[config.mk]
export PLATFORM = ihp-sg13g2
export DESIGN_NAME = mem_controller_flat
export DESIGN_NICKNAME = d
export VERILOG_FILES = /design/src/rtl/cpu_types_pkg.sv /design/src/rtl/mem_controller_if.sv /design/src/rtl/mem_controller_arb.sv /design/src/rtl/mem_controller.sv /design/src/flat_wrapper.sv
export SDC_FILE = /design/constraint.sdc
export NUM_CORES = 1
export LEC_CHECK = 0
export BUFFER_PORTS_ARGS = -buffer_cell sg13g2_buf_4
export CELL_PAD_IN_SITES_DETAIL_PLACEMENT = 1
export CELL_PAD_IN_SITES_GLOBAL_PLACEMENT = 2
export CORE_ASPECT_RATIO = 1.5
export CORE_MARGIN = 22
export CORE_UTILIZATION = 29
export DETAILED_ROUTE_END_ITERATION = 8
export HOLD_SLACK_MARGIN = 0.1
export PLACE_DENSITY = 0.93
export SYNTH_ARGS = -nofsm -noshare
export SYNTH_HDL_FRONTEND = slang
export SYNTH_SLANG_ARGS = --single-unit
[constraint.sdc]
create_clock -name CLK -period 2.5 [get_ports CLK]
set_input_delay 0.125 -clock CLK [delete_from_list [all_inputs] [get_ports CLK]]
set_output_delay 0.125 -clock CLK [all_outputs]
set_load 0.02 [all_outputs]
[src/rtl/cpu_types_pkg.sv]
// Shared CPU/RAM types: data word, RAM handshake state and memory-controller FSM states.
// No logic; types only.
// Imported by the memory controller, its arbiter and the CPU-RAM interface.
package cpu_types_pkg;

   typedef logic [31:0] word_t;

   typedef enum logic [1:0] {
      FREE   = 2'd0,
      BUSY   = 2'd1,
      ACCESS = 2'd2,
      ERROR  = 2'd3
   } ramstate_t;

   typedef enum logic [1:0] {
      IDLE  = 2'd0,
      ACC_I = 2'd1,
      ACC_D = 2'd2
   } memctrl_state_t;

endpackage

[src/rtl/mem_controller_if.sv]
// CPU instruction/data ports plus RAM request lines, bundled for the memory controller.
// Purely wires; no latency.
// Waits are the only flow control: a requester holds its request until its wait drops.
interface mem_controller_if;
   import cpu_types_pkg::*;

   logic      iREN;
   word_t     iaddr;
   logic      iwait;
   word_t     iload;

   logic      dREN;
   logic      dWEN;
   word_t     daddr;
   word_t     dstore;
   logic      dwait;
   word_t     dload;

   logic      ramREN;
   logic      ramWEN;
   word_t     ramaddr;
   word_t     ramstore;
   word_t     ramload;
   ramstate_t ramstate;

   logic      err;

   // controller side
   modport master (
      input  iREN, iaddr, dREN, dWEN, daddr, dstore, ramload, ramstate,
      output iwait, iload, dwait, dload, ramREN, ramWEN, ramaddr, ramstore, err
   );

   // CPU + RAM side (environment)
   modport slave (
      output iREN, iaddr, dREN, dWEN, daddr, dstore, ramload, ramstate,
      input  iwait, iload, dwait, dload, ramREN, ramWEN, ramaddr, ramstore, err
   );
endinterface

[src/rtl/mem_controller_arb.sv]
// Two-way round-robin grant between instruction and data requests.
// Grant is combinational; the "last served" bit updates on access completion.
// Holds no requests itself; a losing port simply stays pending.
module mem_arbiter_rr (
   input  logic CLK,
   input  logic nRST,
   input  logic i_req_i,
   input  logic i_req_d,
   input  logic i_done,
   input  logic i_done_d,
   output logic o_gnt_i,
   output logic o_gnt_d
);
   // 1 = data port was served last; resets to instruction so the first tie goes to data
   logic r_last_d;

   assign o_gnt_d = i_req_d & (~i_req_i | ~r_last_d);
   assign o_gnt_i = i_req_i & (~i_req_d |  r_last_d);

   // remember which port finished most recently
   always_ff @(posedge CLK or negedge nRST) begin
      if (!nRST)
         r_last_d <= 1'b0;
      else if (i_done)
         r_last_d <= i_done_d;
   end
endmodule

[src/rtl/mem_controller.sv]
// Arbitrates CPU instruction/data ports onto one RAM port; MEMCTRL_TIMEOUT_EN adds an access timeout.
// Latency: 1 cycle to grant + RAM latency; at least one idle cycle between accesses.
// Backpressure: iwait/dwait stay high until the granted access sees ACCESS (or times out).
module mem_controller
   import cpu_types_pkg::*;
#(
   parameter word_t BAD     = 32'hBAD1BAD1,
   parameter int    TIMEOUT = 16
) (
   input  logic CLK,
   input  logic nRST,
   mem_controller_if.master bus
);
   memctrl_state_t r_state;
   memctrl_state_t w_next;
   word_t          r_addr;
   word_t          r_store;
   logic           r_wen;

   logic w_req_i, w_req_d, w_gnt_i, w_gnt_d;
   logic w_access, w_tmo, w_done;

   assign w_req_i  = bus.iREN;
   assign w_req_d  = bus.dREN | bus.dWEN;
   assign w_access = (bus.ramstate == ACCESS);

`ifdef MEMCTRL_TIMEOUT_EN
   localparam int CW = $clog2(TIMEOUT) + 1;
   logic [CW-1:0] r_cnt;

   // count cycles spent in the current access; IDLE clears it so it restarts on entry
   always_ff @(posedge CLK or negedge nRST) begin
      if (!nRST)
         r_cnt <= '0;
      else if (r_state == IDLE)
         r_cnt <= '0;
      else
         r_cnt <= r_cnt + CW'(1);
   end

   // ACCESS arriving in the final cycle takes priority over the abort
   assign w_tmo = (r_state != IDLE) && !w_access && (r_cnt == CW'(TIMEOUT - 1));
`else
   logic w_unused_cfg;
   assign w_unused_cfg = ^TIMEOUT;
   assign w_tmo        = 1'b0;
`endif

   assign w_done = (r_state != IDLE) && (w_access || w_tmo);

   mem_arbiter_rr u_arb (
      .CLK      (CLK),
      .nRST     (nRST),
      .i_req_i  (w_req_i),
      .i_req_d  (w_req_d),
      .i_done   (w_done),
      .i_done_d (r_state == ACC_D),
      .o_gnt_i  (w_gnt_i),
      .o_gnt_d  (w_gnt_d)
   );

   // FSM state register
   always_ff @(posedge CLK or negedge nRST) begin
      if (!nRST)
         r_state <= IDLE;
      else
         r_state <= w_next;
   end

   // latch the winning request so RAM lines stay constant for the whole access
   always_ff @(posedge CLK or negedge nRST) begin
      if (!nRST) begin
         r_addr  <= '0;
         r_store <= '0;
         r_wen   <= 1'b0;
      end else if (r_state == IDLE && (w_gnt_i || w_gnt_d)) begin
         r_addr <= w_gnt_d ? bus.daddr : bus.iaddr;
         r_wen  <= w_gnt_d & bus.dWEN;
         if (w_gnt_d)
            r_store <= bus.dstore;
      end
   end

   assign bus.ramaddr  = r_addr;
   assign bus.ramstore = r_store;
   assign bus.err      = w_tmo;

   // next state, RAM enables, waits and load data
   always_comb begin
      w_next     = r_state;
      bus.iwait  = w_req_i;
      bus.dwait  = w_req_d;
      bus.iload  = '0;
      bus.dload  = '0;
      bus.ramREN = 1'b0;
      bus.ramWEN = 1'b0;
      case (r_state)
         IDLE: begin
            if (w_gnt_d)
               w_next = ACC_D;
            else if (w_gnt_i)
               w_next = ACC_I;
         end
         ACC_I: begin
            bus.ramREN = 1'b1;
            if (w_done) begin
               bus.iwait = 1'b0;
               bus.iload = w_access ? bus.ramload : BAD;
               w_next    = IDLE;
            end
         end
         ACC_D: begin
            bus.ramREN = ~r_wen;
            bus.ramWEN = r_wen;
            if (w_done) begin
               bus.dwait = 1'b0;
               bus.dload = w_access ? bus.ramload : BAD;
               w_next    = IDLE;
            end
         end
         default: w_next = IDLE;
      endcase
   end
endmodule

[src/flat_wrapper.sv]
// flat-port wrapper written by rule: the top's interface ports become plain ports
module mem_controller_flat import cpu_types_pkg::*;
#(
   parameter word_t BAD     = 32'hBAD1BAD1,
   parameter int    TIMEOUT = 16
)
  (CLK, nRST, bus_iREN, bus_iaddr, bus_dREN, bus_dWEN, bus_daddr, bus_dstore, bus_ramload, bus_ramstate, bus_iwait, bus_iload, bus_dwait, bus_dload, bus_ramREN, bus_ramWEN, bus_ramaddr, bus_ramstore, bus_err);
  mem_controller_if bus_i ();
  input  logic CLK;
  input  logic nRST;
  input wire logic [$bits(bus_i.iREN)-1:0] bus_iREN;
  input wire logic [$bits(bus_i.iaddr)-1:0] bus_iaddr;
  input wire logic [$bits(bus_i.dREN)-1:0] bus_dREN;
  input wire logic [$bits(bus_i.dWEN)-1:0] bus_dWEN;
  input wire logic [$bits(bus_i.daddr)-1:0] bus_daddr;
  input wire logic [$bits(bus_i.dstore)-1:0] bus_dstore;
  input wire logic [$bits(bus_i.ramload)-1:0] bus_ramload;
  input wire logic [$bits(bus_i.ramstate)-1:0] bus_ramstate;
  output wire logic [$bits(bus_i.iwait)-1:0] bus_iwait;
  output wire logic [$bits(bus_i.iload)-1:0] bus_iload;
  output wire logic [$bits(bus_i.dwait)-1:0] bus_dwait;
  output wire logic [$bits(bus_i.dload)-1:0] bus_dload;
  output wire logic [$bits(bus_i.ramREN)-1:0] bus_ramREN;
  output wire logic [$bits(bus_i.ramWEN)-1:0] bus_ramWEN;
  output wire logic [$bits(bus_i.ramaddr)-1:0] bus_ramaddr;
  output wire logic [$bits(bus_i.ramstore)-1:0] bus_ramstore;
  output wire logic [$bits(bus_i.err)-1:0] bus_err;
  assign bus_i.iREN = bus_iREN;
  assign bus_i.iaddr = bus_iaddr;
  assign bus_i.dREN = bus_dREN;
  assign bus_i.dWEN = bus_dWEN;
  assign bus_i.daddr = bus_daddr;
  assign bus_i.dstore = bus_dstore;
  assign bus_i.ramload = bus_ramload;
  assign bus_i.ramstate = bus_ramstate;
  assign bus_iwait = bus_i.iwait;
  assign bus_iload = bus_i.iload;
  assign bus_dwait = bus_i.dwait;
  assign bus_dload = bus_i.dload;
  assign bus_ramREN = bus_i.ramREN;
  assign bus_ramWEN = bus_i.ramWEN;
  assign bus_ramaddr = bus_i.ramaddr;
  assign bus_ramstore = bus_i.ramstore;
  assign bus_err = bus_i.err;
  mem_controller #(.BAD(BAD), .TIMEOUT(TIMEOUT)) u_core (.CLK(CLK), .nRST(nRST), .bus(bus_i));
endmodule
[ihp-sg13g2_excerpts/config.mk]
# Excerpt of ihp-sg13g2/config.mk
# A value set with ?= is a default, which the design's own settings replace.
export DONT_USE_CELLS += \
sg13g2_lgcp_1 \
sg13g2_sighold \
sg13g2_slgcp_1 \
sg13g2_dfrbp_2
export IO_PLACER_V ?= Metal2
export IO_PLACER_H ?= Metal3
export CORE_MARGIN ?= 17.5
export PLACE_DENSITY ?= 0.65
export MIN_ROUTING_LAYER    ?= Metal2
export MAX_ROUTING_LAYER    ?= Metal5
[ihp-sg13g2_excerpts/tech.lef]
# Excerpt of ihp-sg13g2/lef/sg13g2_tech.lef
LAYER Metal2
  TYPE ROUTING ;
  DIRECTION VERTICAL ;
  PITCH 0.48 ;
  WIDTH 0.20 ;
END Metal2
LAYER Metal3
  TYPE ROUTING ;
  DIRECTION HORIZONTAL ;
  PITCH 0.42 ;
  WIDTH 0.20 ;
END Metal3
LAYER Metal4
  TYPE ROUTING ;
  DIRECTION VERTICAL ;
  PITCH 0.48 ;
  WIDTH 0.20 ;
END Metal4
LAYER Metal5
  TYPE ROUTING ;
  DIRECTION HORIZONTAL ;
  PITCH 0.42 ;
  WIDTH 0.20 ;
END Metal5
# Excerpt of ihp-sg13g2/lef/sg13g2_stdcell.lef
SITE CoreSite
  CLASS CORE ;
  SIZE 0.48 BY 3.78 ;
END CoreSite
[ihp-sg13g2_excerpts/setRC.tcl]
# Excerpt of ihp-sg13g2/setRC.tcl
# Resistance in kohm and capacitance in pF, per um of wire. Final timing uses extracted values instead.
set_layer_rc -layer Metal2 -resistance 2.53519E-03 -capacitance 1.69121E-04
set_layer_rc -layer Metal3 -resistance 1.54329E-03 -capacitance 1.82832E-04
set_layer_rc -layer Metal4 -resistance 6.31424E-04 -capacitance 1.66454E-04
set_layer_rc -layer Metal5 -resistance 6.84051E-04 -capacitance 8.57431E-05
set_wire_rc -signal -resistance 2.07259E-03 -capacitance 1.73072E-04
set_wire_rc -clock -resistance 2.48603E-03 -capacitance 1.44812E-04
[ihp-sg13g2_excerpts/cells.lib]
/* An excerpt, not the whole library; the values are those that the flow read. Cells: for some kinds
   of gate, the type with the most total area after synthesis of run 1. Some cells of the worst
   setup path after layout of run 1 are included. Some of that path's arcs have their delay table,
   with only the index points near the path's slews and loads. Other cells, attributes and tables
   are omitted. */
/* ihp-sg13g2/lib/sg13g2_stdcell_typ_1p20V_25C.lib */
library (sg13g2_stdcell_typ_1p20V_25C) {
  delay_model : table_lookup;
  capacitive_load_unit (1,pf);
  leakage_power_unit : "1pW";
  time_unit : "1ns";
  voltage_unit : "1V";
  nom_temperature : 25;
  nom_voltage : 1.2;
  operating_conditions (sg13g2_stdcell_typ_1p20V_25C) {
    process : 1;
    temperature : 25;
    voltage : 1.2;
  }
  lu_table_template (TIMING_DELAY_7x7ds1) {
    variable_1 : input_net_transition;
    variable_2 : total_output_net_capacitance;
  }
  cell (sg13g2_and2_1) {
    area : 9.072;
    cell_leakage_power : 137.61;
    pin (X) {
      direction : "output";
      function : "(A*B)";
      timing () {
        related_pin : "B";
        timing_sense : positive_unate;
        timing_type : combinational;
        cell_rise (TIMING_DELAY_7x7ds1) {
          index_1 ("0.0966, 0.174");
          index_2 ("0.001, 0.0234");
          values ( \
            "0.101782, 0.171414", \
            "0.12286, 0.19369" \
          );
        }
      }
    }
    pin (A) {
      direction : "input";
      capacitance : 0.00254256;
    }
    pin (B) {
      direction : "input";
      capacitance : 0.00253612;
    }
  }
  cell (sg13g2_buf_16) {
    area : 45.36;
    cell_leakage_power : 1385.39;
    pin (X) {
      direction : "output";
      function : "A";
    }
    pin (A) {
      direction : "input";
      capacitance : 0.0170499;
    }
  }
  cell (sg13g2_buf_4) {
    area : 14.5152;
    pin (X) {
      direction : "output";
      function : "A";
      timing () {
        related_pin : "A";
        timing_sense : positive_unate;
        timing_type : combinational;
        cell_fall (TIMING_DELAY_7x7ds1) {
          index_1 ("0.0186, 0.0966");
          index_2 ("0.001, 0.0936, 0.156");
          values ( \
            "0.0624446, 0.126646, 0.162059", \
            "0.0998451, 0.165055, 0.200625" \
          );
        }
      }
    }
    pin (A) {
      direction : "input";
      capacitance : 0.00370215;
    }
  }
  cell (sg13g2_dfrbpq_1) {
    area : 48.9888;
    cell_leakage_power : 510.516;
    pin (Q) {
      direction : "output";
      function : "IQ";
    }
    pin (CLK) {
      direction : "input";
      capacitance : 0.00276968;
    }
    pin (D) {
      direction : "input";
      capacitance : 0.00141962;
    }
    pin (RESET_B) {
      direction : "input";
      capacitance : 0.00508666;
    }
    ff (IQ,IQN) {
      clear : "RESET_B'";
      clocked_on : "CLK";
      next_state : "D";
    }
  }
  cell (sg13g2_mux2_1) {
    area : 18.144;
    cell_leakage_power : 246.339;
    pin (X) {
      direction : "output";
      function : "(!S*A0)+(S*A1)";
    }
    pin (A0) {
      direction : "input";
      capacitance : 0.00278055;
    }
    pin (A1) {
      direction : "input";
      capacitance : 0.00288461;
    }
    pin (S) {
      direction : "input";
      capacitance : 0.00505031;
    }
  }
  cell (sg13g2_nand2b_1) {
    area : 9.072;
    pin (Y) {
      direction : "output";
      function : "!(!A_N*B)";
      timing () {
        related_pin : "A_N";
        timing_sense : positive_unate;
        timing_type : combinational;
        cell_fall (TIMING_DELAY_7x7ds1) {
          index_1 ("0.0186, 0.0966");
          index_2 ("0.001, 0.0234, 0.039");
          values ( \
            "0.0626503, 0.158686, 0.222765", \
            "0.0948581, 0.191487, 0.25572" \
          );
        }
      }
    }
    pin (A_N) {
      direction : "input";
      capacitance : 0.00224218;
    }
    pin (B) {
      direction : "input";
      capacitance : 0.00302537;
    }
  }
  cell (sg13g2_nor3_2) {
    area : 16.3296;
    pin (Y) {
      direction : "output";
      function : "!(A+B+C)";
      timing () {
        related_pin : "C";
        timing_sense : negative_unate;
        timing_type : combinational;
        cell_rise (TIMING_DELAY_7x7ds1) {
          index_1 ("0.0966, 0.174");
          index_2 ("0.001, 0.0468");
          values ( \
            "0.0695274, 0.282839", \
            "0.0837911, 0.313448" \
          );
        }
      }
    }
    pin (A) {
      direction : "input";
      capacitance : 0.00575969;
    }
    pin (B) {
      direction : "input";
      capacitance : 0.0057518;
    }
    pin (C) {
      direction : "input";
      capacitance : 0.00557185;
    }
  }
}
### Word-level counts from Yosys, hierarchy flattened

Index checks and enable logic that the tools add are counted.

* register bits after elaboration: 68
* bits of input ports: 135
* output and inout port bits: 133
* logic and storage cells: 43

* eq/ne operators: 5
* mux-type cells: 15
* bitwise gates (word level): 10
* reductions and logical operators: 8

Operators with widths (number)
* 32-bit two-way mux: 5
* 2-bit two-way mux: 3
* 1-bit two-way mux: 5
* 2-bit == test (second input constant): 2
* 1-bit inverter: 4
* 2-bit one-hot mux with 2 select lines: 1
* 2-bit AND reduction: 2
* 1-bit bitwise AND: 3
* 3-bit by 1-bit inequality test with 1-bit output (second input constant): 1
* 1-bit OR: 3
* 2-bit by 1-bit == test with 1-bit output (second input constant): 1
* 1-bit logical AND: 2
* 2-bit logical NOT: 1
* 2-bit by 1-bit inequality test with 1-bit output (second input constant): 1
* 1-bit one-hot mux with 2 select lines: 1
* 2-bit nonzero test: 1
* 2-bit OR reduction: 1
* 1-bit logical OR: 1

### Depth between registers and ports, before layout

Gate-level depths: netlist of run 1.

* depth in word-level cells: 7
* gate-level depth with buffers: 7
* mapped depth without buffers: 4

### Modules after synthesis

Synthesis of run 1 repeated with hierarchy kept, for this count alone.

* cell total of the unflattened synthesis: 276
* area total of the unflattened synthesis: 6368.5 µm²

Modules (own cells, without submodules)
* mem_controller: times used 1, cells each 270, area each 6268.7 µm², seq. area each 3282.2 µm²
* mem_arbiter_rr: times used 1, cells each 6, area each 99.8 µm², seq. area each 49.0 µm²

### Least setup slack after synthesis of run 1

OpenSTA, ideal clock, no wires.

* path kind: reg2reg
* from: register u_core.u_arb.r_last_d
* to: register u_core.r_addr[0] (netlist: u_core.bus.ramaddr[0])
* library setup time: 0.122 ns
* arrival: 0.805 ns
* data required time: 2.378 ns
* slack: 1.573 ns
* stages on the path, launching flop included: 7
* path buffers: 2
* clock period less this slack: 0.927 ns
* cell sequence: dfrbpq_1 > nand2_1 > nand2b_1 > buf_4 > buf_2 > mux2_1 > mux2_1

* cells in the longest elaborated chain, start to end: 5
* elaborated cells between the ends (all ways): 8
* classes of those cells: mux (1); bitwise (5); reduce/logical (2)

Ends and longest elaborated chain
* start: declaration: line mem_controller_arb.sv:15 `logic r_last_d;`
* start signal: assignment: line mem_controller_arb.sv:25 `r_last_d <= i_done_d;`
* 1-bit inverter: line mem_controller_arb.sv:17 `assign o_gnt_d = i_req_d & (~i_req_i | ~r_last_d);`
* 1-bit OR: line mem_controller_arb.sv:17
* 1-bit bitwise AND: line mem_controller_arb.sv:17
* 1-bit logical OR: line mem_controller.sv:76 `end else if (r_state == IDLE && (w_gnt_i || w_gnt_d)) begin`
* 1-bit logical AND: line mem_controller.sv:76
* end signal: assignment: line mem_controller.sv:77 `r_addr <= w_gnt_d ? bus.daddr : bus.iaddr;`
* end: declaration: line mem_controller.sv:16 `word_t r_addr;`

Several ways; a longest one is shown, not always the timed one.
A chain may end at the register's enable or synchronous reset.

### Worst setup path in the final report of run 1

* from: input port bus_ramstate[0]
* to: output port bus_iload[22]

* cells in the longest elaborated chain, start to end: 4
* elaborated cells between the ends (all ways): 5
* classes of those cells: eq/ne (1); mux (3); reduce/logical (1)

Ends and longest elaborated chain
* start: declaration: line flat_wrapper.sv:18 `input wire logic [$bits(bus_i.ramstate)-1:0] bus_ramstate;`
* 2-bit == test (*): line mem_controller.sv:25 `assign w_access = (bus.ramstate == ACCESS);`
* 32-bit two-way mux or 1-bit logical AND (tied branches): line mem_controller.sv:108, mem_controller.sv:49
* 32-bit two-way mux (*): line mem_controller.sv:106 `if (w_done) begin`
* 32-bit two-way mux (*): line mem_controller.sv:97 `case (r_state)`
* end: declaration: line flat_wrapper.sv:20 `output wire logic [$bits(bus_i.iload)-1:0] bus_iload;`

Mark *: on every way between the ends. The rest lies on a longest branch, timed or not.

### The excerpt's cells in the synthesized netlist of run 1

Cells by type
* dfrbpq_1: number 68, total area 3331.2 µm²
* mux2_1: number 97, total area 1760.0 µm²
* and2_1: number 64, total area 580.6 µm²
* buf_16: number 3, total area 136.1 µm²
* buf_4: number 2, total area 29.0 µm²
* nand2b_1: number 3, total area 27.2 µm²
* nor3_2: number 1, total area 16.3 µm²
* other types (15): number 37, total area 326.6 µm²
* all cells: number 275, total area 6207.0 µm²

### Slew, load and delay along the final worst setup path of run 1

Extracted parasitics: loads include the wires, and delays are computed at the effective capacitance, not at the whole load.

* path kind: in2out
* input arrival: 0.1250 ns

Arcs
* dlygate4sd3_1: arc A->X, edges fall->fall, input wire delay 0.0000 ns, slew at the input 0.0001 ns, fanout 1, output load 0.0102 pF, arc delay 0.3806 ns
* buf_4: arc A->X, edges fall->fall, input wire delay 0.0002 ns, slew at the input 0.0578 ns, fanout 2, output load 0.0064 pF, arc delay 0.0850 ns
* nand2b_1: arc A_N->Y, edges fall->fall, input wire delay 0.0000 ns, slew at the input 0.0216 ns, fanout 3, output load 0.0211 pF, arc delay 0.1500 ns
* nor3_2: arc C->Y, edges fall->rise, input wire delay 0.0001 ns, slew at the input 0.1305 ns, fanout 6, output load 0.0247 pF, arc delay 0.1896 ns
* buf_1: arc A->X, edges rise->rise, input wire delay 0.0004 ns, slew at the input 0.1924 ns, fanout 5, output load 0.0215 pF, arc delay 0.1686 ns
* buf_1: arc A->X, edges rise->rise, input wire delay 0.0003 ns, slew at the input 0.0965 ns, fanout 6, output load 0.0233 pF, arc delay 0.1489 ns
* buf_1: arc A->X, edges rise->rise, input wire delay 0.0001 ns, slew at the input 0.1016 ns, fanout 8, output load 0.0337 pF, arc delay 0.1792 ns
* and2_1: arc B->X, edges rise->rise, input wire delay 0.0003 ns, slew at the input 0.1432 ns, fanout 1, output load 0.0075 pF, arc delay 0.1348 ns
* buf_4: arc A->X, edges rise->rise, input wire delay 0.0001 ns, slew at the input 0.0446 ns, fanout 1, output load 0.0282 pF, arc delay 0.1069 ns

* arrival: 1.6706 ns
* data required time: 2.3750 ns
* slack: 0.7044 ns

==> results of run 1 <==
[cell families (layout without fill, tap and decap cells)]
| group | Yosys count | in the layout | share of synthesized area [%] |
|---|---|---|---|
| simple gates | 82 | 82 | 12.04 |
| buf+inv | 22 | 367 | 5.057 |
| other cells | 1 | 1 | 0.1169 |
| compound gates | 5 | 5 | 0.7594 |
| flops | 68 | 68 | 53.67 |
| mux | 97 | 97 | 28.35 |
[sequential cells by signal, indices dropped and copies added (netlist names)]
register,count
u_core.bus.ramstore,32
u_core.r_wen,1
u_core.bus.ramaddr,32
u_core.r_state,2
u_core.u_arb.r_last_d,1
[area by class of cell]
class / instances / share of cell area, %
Clock buffer: 17 / 6.563
Clock inverter: 12 / 0.5721
Inverter: 2 / 0.09534
Multi-Input combinational cell: 184 / 22.37
Sequential cell: 68 / 29.18
Tie cell: 1 / 0.06356
Timing Repair Buffer: 336 / 41.16
[cell usage after synthesis (all sizes together)]
| master | count |
|---|---|
| a21oi | 2 |
| nor3 | 3 |
| and2 | 64 |
| inv | 2 |
| buf | 20 |
| nand2b | 3 |
| dfrbpq | 68 |
| tielo | 1 |
| or3 | 1 |
| mux2 | 97 |
| nor2 | 6 |
| nand2 | 2 |
| o21ai | 2 |
| nand3 | 1 |
| a22oi | 1 |
| nor2b | 2 |
[worst paths after layout]
| check | end | start | cells past startpoint | slack, ns |
|---|---|---|---|---|
| setup / recovery | bus_iload[22] | bus_ramstate[0] | 9 | 0.70 |
| hold / removal | u_core.bus.ramaddr[6] | bus_iaddr[6] | 3 | 0.12 |
| setup reg to reg | u_core.bus.ramaddr[27] | u_core.u_arb.r_last_d | 7 | 0.98 |
| hold reg to reg | u_core.u_arb.r_last_d | u_core.u_arb.r_last_d | 2 | 0.30 |
| max in group asynchronous | u_core.bus.ramaddr[12] | nRST | 5 | 1.33 |
| min in group asynchronous | u_core.bus.ramstore[29] | nRST | 2 | 0.40 |
[worst max-delay path, delay by kind of cell]
| family | cells | cell delay [ns] |
|---|---|---|
| AND/OR/NAND/NOR | 3 | 0.47 |
| buffers and inverters | 6 | 1.07 |
[what timing repair did]
action / in CTS / in global routing
setup endpoints to repair: 0 / 0
hold buffers: 36 / 0
hold endpoints to repair: 36 / 0
[metal layers]
metal / global-route usage, % / part of all wire (%)
Metal5: 0 / 0
Metal4: 0.1013 / 0.61
Metal3: 13.10 / 47
Metal2: 21.29 / 53
[stage by stage]
step / instance area [um2] / hold slack (ns)
after floorplan: 6207 / 0.2220
after global placement: 10020 / 0.2756
after detailed placement: 10020 / 0.2895
after CTS: 11420 / 0.1046
after global routing: 11420 / 0.1082
final: 11420 / 0.1227
[layout by cell type (no fill, tap or decap)]
master and n:
a21oi_1 2, a22oi_1 1, and2_1 64, buf_1 32, buf_16 16, buf_2 2, buf_4 266, buf_8 1
dfrbpq_1 68, dlygate4sd3_1 36, inv_1 14, mux2_1 97, nand2_1 2, nand2b_1 3, nand3_1 1, nor2_1 4
nor2_2 2, nor2b_1 2, nor3_1 2, nor3_2 1, o21ai_1 2, or3_1 1, tielo 1
[power groups by stage]
stage                     combinational (mW)  sequential [mW]  clock (mW)
final                                   2.23             2.45        1.36
after global routing                    2.36             2.50        1.43
after CTS                               2.25             2.46        1.38
after detailed placement                2.21             2.46           0
after global placement                  2.16             2.45           0
after floorplan                        0.946             2.68           0
==> qor.yml, run 1 <==
run_status:
  outcome: "finished with violations"
  failed_checks: "max-fanout violations"
sta:
  rsz0062_at_grt: "false"
  layout_setup_ws_ns: 0.7044
  worst_pin_slew_ns: 0.5602
  finalCritPeriodShare_pct: 71.82
  hold_viol_final: 0
  slew_headroom_pct: 77.66
  skew_ns: 0.001668
  final.min_clock_period_ns: 1.796
  setup_violations: 0
  tns_ns: 0
  drv_fanout: 1
  drv_slew: 0
  max_freq_ghz: 0.5569
grt:
  grt_max_degree: 17
  overflow: 0
  track_usage_pct: 8.376
  grt_pass1_wl_um: 31550
  antenna_found_initial: 0
  grt_pass1_vias: 3518
worst_hold_path:
  worstHoldPathType: "in2reg"
clocking:
  cts.sinks: 68
  clk_latency_ns: 0.29
  clk_path_buf_depth: 2
  postCtsResizedCells: 0
  htree_levels: 4
  clkTransAtPathRegs_ns: 0.03
  clockRootBuffer: "buf_8"
  post-cts-setup-buffers: 0
  cts_inserted_buffers: 17
  cts_tree: "built"
finish:
  instances_no_fill: 620
  diodes: 0
  syn_to_final_growth_pct: 83.95
  layout-drive-gt1-share_pct: 46.45
  fin_nets: 745
  multi_input_area_mm2: 0.002555
  regArea_mm2: 0.003331
  fill_cells: 1294
  fin_util_pct: 53.99
drt:
  drt.antenna.violating_nets: 0
  wl_metal4_um: 139
  drt-metal2-wl_um: 11920
  vias_per_cell: 5.181
  drc_errors: 0
  drt_iter0_drc: 111
  wl_um: 22680
  first_pass_iters: 4
  wire_per_inst_um: 36.57
  vias: 3212
  wl_metal3_um: 10610
placement:
  pre_cts_slack_ns: 0.9391
  io_buffers: 266
  dp_cells: 555
  place_hpwl_um: 19100
  gp_congestion: 0.6293
synth:
  ys_types: 22
  synth-seq-cells: 68
  synth_area_leaders: "dfrbpq_1 (54%), mux2_1 (28%), and2_1 (9.4%), buf_16 (2.2%), buf_2 (1.0%)"
  synth_warnings: 1
  netlist_instances: 275
  synth_top_area_share_pct: 53.67
  yosysSeqAreaShare_pct: 53.67
  synth_top_area_cell: "dfrbpq_1"
  synthesis.area_mm2: 0.006207
  syn-num-nets: 410
  avgSynthCellArea_um2: 22.57
critical_path:
  required_ns: 2.38
  start_kind: "primary input"
  worstPathCellList: "dlygate4sd3_1 > buf_4 > nand2b_1 > nor3_2 > buf_1 > buf_1 > buf_1 > and2_1 > buf_4"
  slowest_stage: "dlygate4sd3_1"
  critPathKind: "in2out"
  crit_top_cell: "buf_1"
  cp-end-kind: "output pin"
  cp_slowest_stage_delay_ns: 0.38
  arrival_ns: 1.67
  critPathMaxFanout: 8
floorplanning:
  core_mm2: 0.02115
  num_tap_cells: 0
  die_x_um: 163.5
  io_pins: 268
  die_area_mm2: 0.03648
  chipHeight_um: 223.2
  start_util_pct: 29.35
  rows: 47
power_and_ir_drop:
  p_seq_share_pct: 40.6
  swShare_pct: 25.88
  power.leakage_nw: 686.1
  p_sw_mw: 1.563
  p_clk_share_pct: 22.5
  combPwrFrac_pct: 36.9
  ir_worst_vdd_uv: 9448
  p_int_mw: 4.476
  power_density_mw_per_mm2: 529.0
  power.total_mw: 6.040
run:
  maxCapViolCount: 0
(Power assumes the default switching activity.)
==> inputs of run 2 (changes only) <==
- CORE_UTILIZATION: 29 -> 26
- PLACE_DENSITY: 0.93 -> 0.85
- clock period: 2.5 -> 1.83 ns (I/O delays scaled with it)
==> run 2 against run 1 <==
The run still ends with max-fanout violations unresolved; critical path depth unchanged; sequential cell count unchanged; largest cell class unchanged; hold slack got worse by 0.014 ns; global-route usage about the same; critical path type is now in2reg; routed wire length increased by 8.9%; non-clock buffer count increased by 63; power increased by 41%; largest power group unchanged.
==> qor.yml, run 2 (synthesis results as in run 1) <==
sta:
  slew_headroom_pct: 89.76
  hold_viol_final: 0
  tns_ns: 0
  final.min_clock_period_ns: 1.724
  setup_violations: 0
  drv_slew: 0
  skew_ns: 0.004587
  whs_ns: 0.1091
  drv_fanout: 1
  rsz0062_at_grt: "false"
  worst_pin_slew_ns: 0.2568
  max_freq_ghz: 0.5799
  finalCritPeriodShare_pct: 94.23
floorplanning:
  die_area_mm2: 0.03969
  io_pins: 268
  core_mm2: 0.02329
  num_tap_cells: 0
  start_util_pct: 26.65
  rows: 49
  chipHeight_um: 233.2
  die_x_um: 170.2
critical_path:
  slowest_stage: "dlygate4sd3_1"
  critPathKind: "in2reg"
  arrival_ns: 1.90
  rrSetupSlack_ns: 0.19
  required_ns: 2.00
  cp_slowest_stage_delay_ns: 0.39
  cp-end-kind: "flop"
  start_kind: "primary input"
  worstPathCellList: "dlygate4sd3_1 > buf_4 > nor2_2 > nand2b_1 > buf_2 > buf_1 > mux2_1 > dlygate4sd3_1 > mux2_1"
  critPathMaxFanout: 8
grt:
  grt_pass1_vias: 3839
  grt_pass1_wl_um: 34900
  track_usage_pct: 8.328
  overflow: 0
  grt_max_degree: 17
  antenna_found_initial: 0
placement:
  place_hpwl_um: 19780
  dp_cells: 558
  gp_congestion: 0.6340
  io_buffers: 266
finish:
  fin_nets: 808
  layout-drive-gt1-share_pct: 42.61
  syn_to_final_growth_pct: 100.4
  final_cell_mix: "buf_4 (266), mux2_1 (97), dlygate4sd3_1 (96)"
  fill_cells: 1438
  instances_no_fill: 683
  diodes: 0
  fin_util_pct: 53.40
  final_common_cell: "buf_4"
clocking:
  clk_latency_ns: 0.29
  clkTransAtPathRegs_ns: 0.03
  clk_path_buf_depth: 2
  clockRootBuffer: "buf_8"
  cts_tree: "built"
  cts.sinks: 68
  cts_inserted_buffers: 17
  htree_levels: 4
drt:
  drc_errors: 0
  first_pass_iters: 4
  wl_metal4_um: 172
  vias_per_cell: 4.959
  vias: 3387
  drt-metal2-wl_um: 13160
  wl_metal3_um: 11370
  wl_um: 24700
  wire_per_inst_um: 36.16
  drt_iter0_drc: 144
  drt.antenna.violating_nets: 0
run_status:
  outcome: "finished with violations"
  failed_checks: "max-fanout violations"
power_and_ir_drop:
  power_density_mw_per_mm2: 682.9
  power.leakage_nw: 767.6
  ir_worst_vdd_uv: 7680
worst_hold_path:
  worstHoldPathType: "in2reg"
run:
  maxCapViolCount: 0
==> run 2: metal layers <==
layer | global-route usage, % | share of wire, %
Metal4 | 0 | 0.70
Metal5 | 0 | 0
Metal3 | 13.12 | 46
Metal2 | 21.04 | 53
==> run 2: report_power, final <==
group          switching (mW)  internal (mW)  total [mW]
Sequential              0.321           3.05        3.37
Clock                   0.534           1.32        1.86
Combinational            1.36           1.90        3.27
Total                    2.22           6.28        8.50
==> run 2: critical path, delay by kind of cell <==
kind,cells,cell delay (ns)
mux,2,0.31
simple gates,2,0.24
buf+inv,5,1.26
==> run 2: cell type report <==
cell class | count | area (um2) | share of cell area [%]
Clock inverter | 12 | 65.32 | 0.5251
Clock buffer | 17 | 749.3 | 6.024
Inverter | 2 | 10.89 | 0.08751
Multi-Input combinational cell | 184 | 2555 | 20.54
Sequential cell | 68 | 3331 | 26.78
Timing Repair Buffer | 399 | 5721 | 45.99
Tie cell | 1 | 7.258 | 0.05834
==> run 2: metrics by stage <==
stage	setup slack, ns	instance area [um2]	total power, mW
after floorplan	0.9028	6207	4.957
after global placement	0.5229	10060	6.355
after detailed placement	0.4691	10060	6.419
after CTS	0.04136	12420	8.524
after global routing	0.04517	12440	8.874
final	0.1057	12440	8.495
==> run 2: what timing repair did <==
| item | in CTS | in global routing |
|---|---|---|
| hold buffers | 95 | 1 |
| setup buffers | 0 | 0 |
| endpoints found under the setup margin | 0 | 8 |
| hold endpoints to repair | 67 | 1 |
| resized for setup | 0 | 1 |
==> run 2: worst paths after layout <==
path,to,from,cells after the start
hold / removal,u_core.bus.ramaddr[30],bus_iaddr[30],3
hold reg to reg,u_core.u_arb.r_last_d,u_core.u_arb.r_last_d,2
min in group asynchronous,u_core.bus.ramstore[1],nRST,2
setup reg to reg,u_core.bus.ramaddr[12],u_core.u_arb.r_last_d,7
setup / recovery,u_core.bus.ramaddr[12],bus_dWEN,9
max in group asynchronous,u_core.bus.ramaddr[16],nRST,4
==> inputs of run 3 (changes only) <==
- PLACE_DENSITY: 0.85 -> 0.79
==> run 3 against run 2 <==
Non-clock buffer count is the same; the flow still finishes with violations (max-fanout violations); register-to-register slack is essentially flat; largest cell class unchanged; hold slack gained 0.0068 ns; clock skew grew 0.0020 ns; sequential cell count is the same; critical endpoint is now u_core.bus.ramaddr[4].
==> qor.yml, run 3 (synthesis results as in run 1) <==
run_status:
  outcome: "finished with violations"
  failed_checks: "max-fanout violations"
worst_hold_path:
  worstHoldPathType: "in2reg"
  holdPathStages: 3
  hp-start: "bus_iaddr[13]"
  hold_end: "u_core.bus.ramaddr[13]"
placement:
  place_hpwl_um: 19720
  io_buffers: 266
  dp_cells: 560
  gp_congestion: 0.6538
critical_path:
  critPathKind: "in2reg"
  required_ns: 2.00
  worstSetupStartpoint: "bus_dWEN"
  start_kind: "primary input"
  rrSetupSlack_ns: 0.19
  cp-end-kind: "flop"
  rr_startpoint: "u_core.u_arb.r_last_d"
  rr_endpoint: "u_core.bus.ramaddr[4]"
  arrival_ns: 1.90
  worst-r2r-cell-count: 7
  critPathMaxFanout: 8
sta:
  drv_fanout: 1
  skew_ns: 0.006592
  max_freq_ghz: 0.5806
  slew_headroom_pct: 79.06
  drv_slew: 0
  setup_violations: 0
  tns_ns: 0
  rsz0062_at_grt: "false"
  final.min_clock_period_ns: 1.722
  hold_viol_final: 0
  finalCritPeriodShare_pct: 94.11
  worst_pin_slew_ns: 0.5250
drt:
  wl_um: 24420
  drt.antenna.violating_nets: 0
  vias: 3410
  drt-metal2-wl_um: 13280
  drc_errors: 0
  wl_metal4_um: 121
  drt_iter0_drc: 107
  wire_per_inst_um: 35.76
  vias_per_cell: 4.993
  first_pass_iters: 4
  wl_metal3_um: 11020
finish:
  instances_no_fill: 683
  diodes: 0
  fin_nets: 808
  layout-drive-gt1-share_pct: 42.17
  fill_cells: 1436
  syn_to_final_growth_pct: 99.80
  final_common_cell: "buf_4"
  final_cell_mix: "buf_4 (266), mux2_1 (97), dlygate4sd3_1 (94)"
  fin_util_pct: 53.24
clocking:
  cts_tree: "built"
  cts.sinks: 68
  htree_levels: 4
  cts_inserted_buffers: 17
  clkTransAtPathRegs_ns: 0.03
  clk_path_buf_depth: 2
  clockRootBuffer: "buf_8"
  clk_latency_ns: 0.29
  postCtsResizedCells: 0
floorplanning:
  die_area_mm2: 0.03969
  rows: 49
  chipHeight_um: 233.2
  start_util_pct: 26.65
  core_mm2: 0.02329
  num_tap_cells: 0
  die_x_um: 170.2
  io_pins: 268
grt:
  track_usage_pct: 8.234
  grt_pass1_vias: 3853
  overflow: 0
  grt_max_degree: 17
  grt_pass1_wl_um: 34600
  antenna_found_initial: 0
power_and_ir_drop:
  power_density_mw_per_mm2: 682.4
  power.leakage_nw: 768.7
  ir_worst_vdd_uv: 18170
  power.total_mw: 8.463
run:
  maxCapViolCount: 0
==> run 3: cell type report <==
cell class	count	area (um2)	share of cell area (%)
clock buffers	17	749.3	6.042
flip-flops and latches	68	3331	26.86
repair buffers	399	5683	45.82
clock inverters	12	65.32	0.5267
inverters	2	10.89	0.08778
multi-input cells	184	2555	20.60
tie cells	1	7.258	0.05852
==> run 3: repair_timing <==
action | 4_1_cts | 5_1_grt
hold buffers | 93 | 1
setup buffers | 0 | 0
hold endpoints to repair | 65 | 1
==> run 3: critical path: stages <==
cell           delay [ns]
dlygate4sd3_1        0.38
buf_4                0.09
nor2_2               0.05
nand2b_1             0.13
buf_1                0.18
buf_1                0.25
mux2_1               0.23
dlygate4sd3_1        0.39
mux2_1               0.11
==> run 3: power by group <==
part           total, mW  internal [mW]  switching (mW)
combinational       3.25           1.89            1.36
clock               1.87           1.33           0.542
sequential          3.35           3.05           0.298
total               8.46           6.26            2.20
==> run 3: per-layer routing <==
| layer | track usage, % | share of wire [%] |
|---|---|---|
| Metal2 | 21.08 | 54 |
| Metal5 | 0 | 0 |
| Metal3 | 12.74 | 45 |
| Metal4 | 0 | 0.50 |
==> run 3: worst max path at each step <==
stage / endpoint / slack, ns / cells past startpoint
after floorplan: u_core.bus.ramaddr[0] / 0.90 / 6
after global placement: u_core.bus.ramaddr[1] / 0.54 / 3
after detailed placement: u_core.bus.ramaddr[1] / 0.45 / 3
after CTS: u_core.bus.ramaddr[20] / 0.12 / 9
after global routing: u_core.bus.ramaddr[7] / 0.02 / 9
final: u_core.bus.ramaddr[4] / 0.11 / 9
==> run 3: through the flow <==
| stage | setup slack [ns] | instance area [um2] | hold WS, ns |
|---|---|---|---|
| 2_1_floorplan | 0.9028 | 6207 | 0.1885 |
| 3_3_place_gp | 0.5444 | 10050 | 0.2747 |
| 3_5_place_dp | 0.4454 | 10050 | 0.2874 |
| 4_1_cts | 0.1160 | 12390 | 0.1030 |
| 5_1_grt | 0.01882 | 12400 | 0.1006 |
| 6_report | 0.1077 | 12400 | 0.1160 |
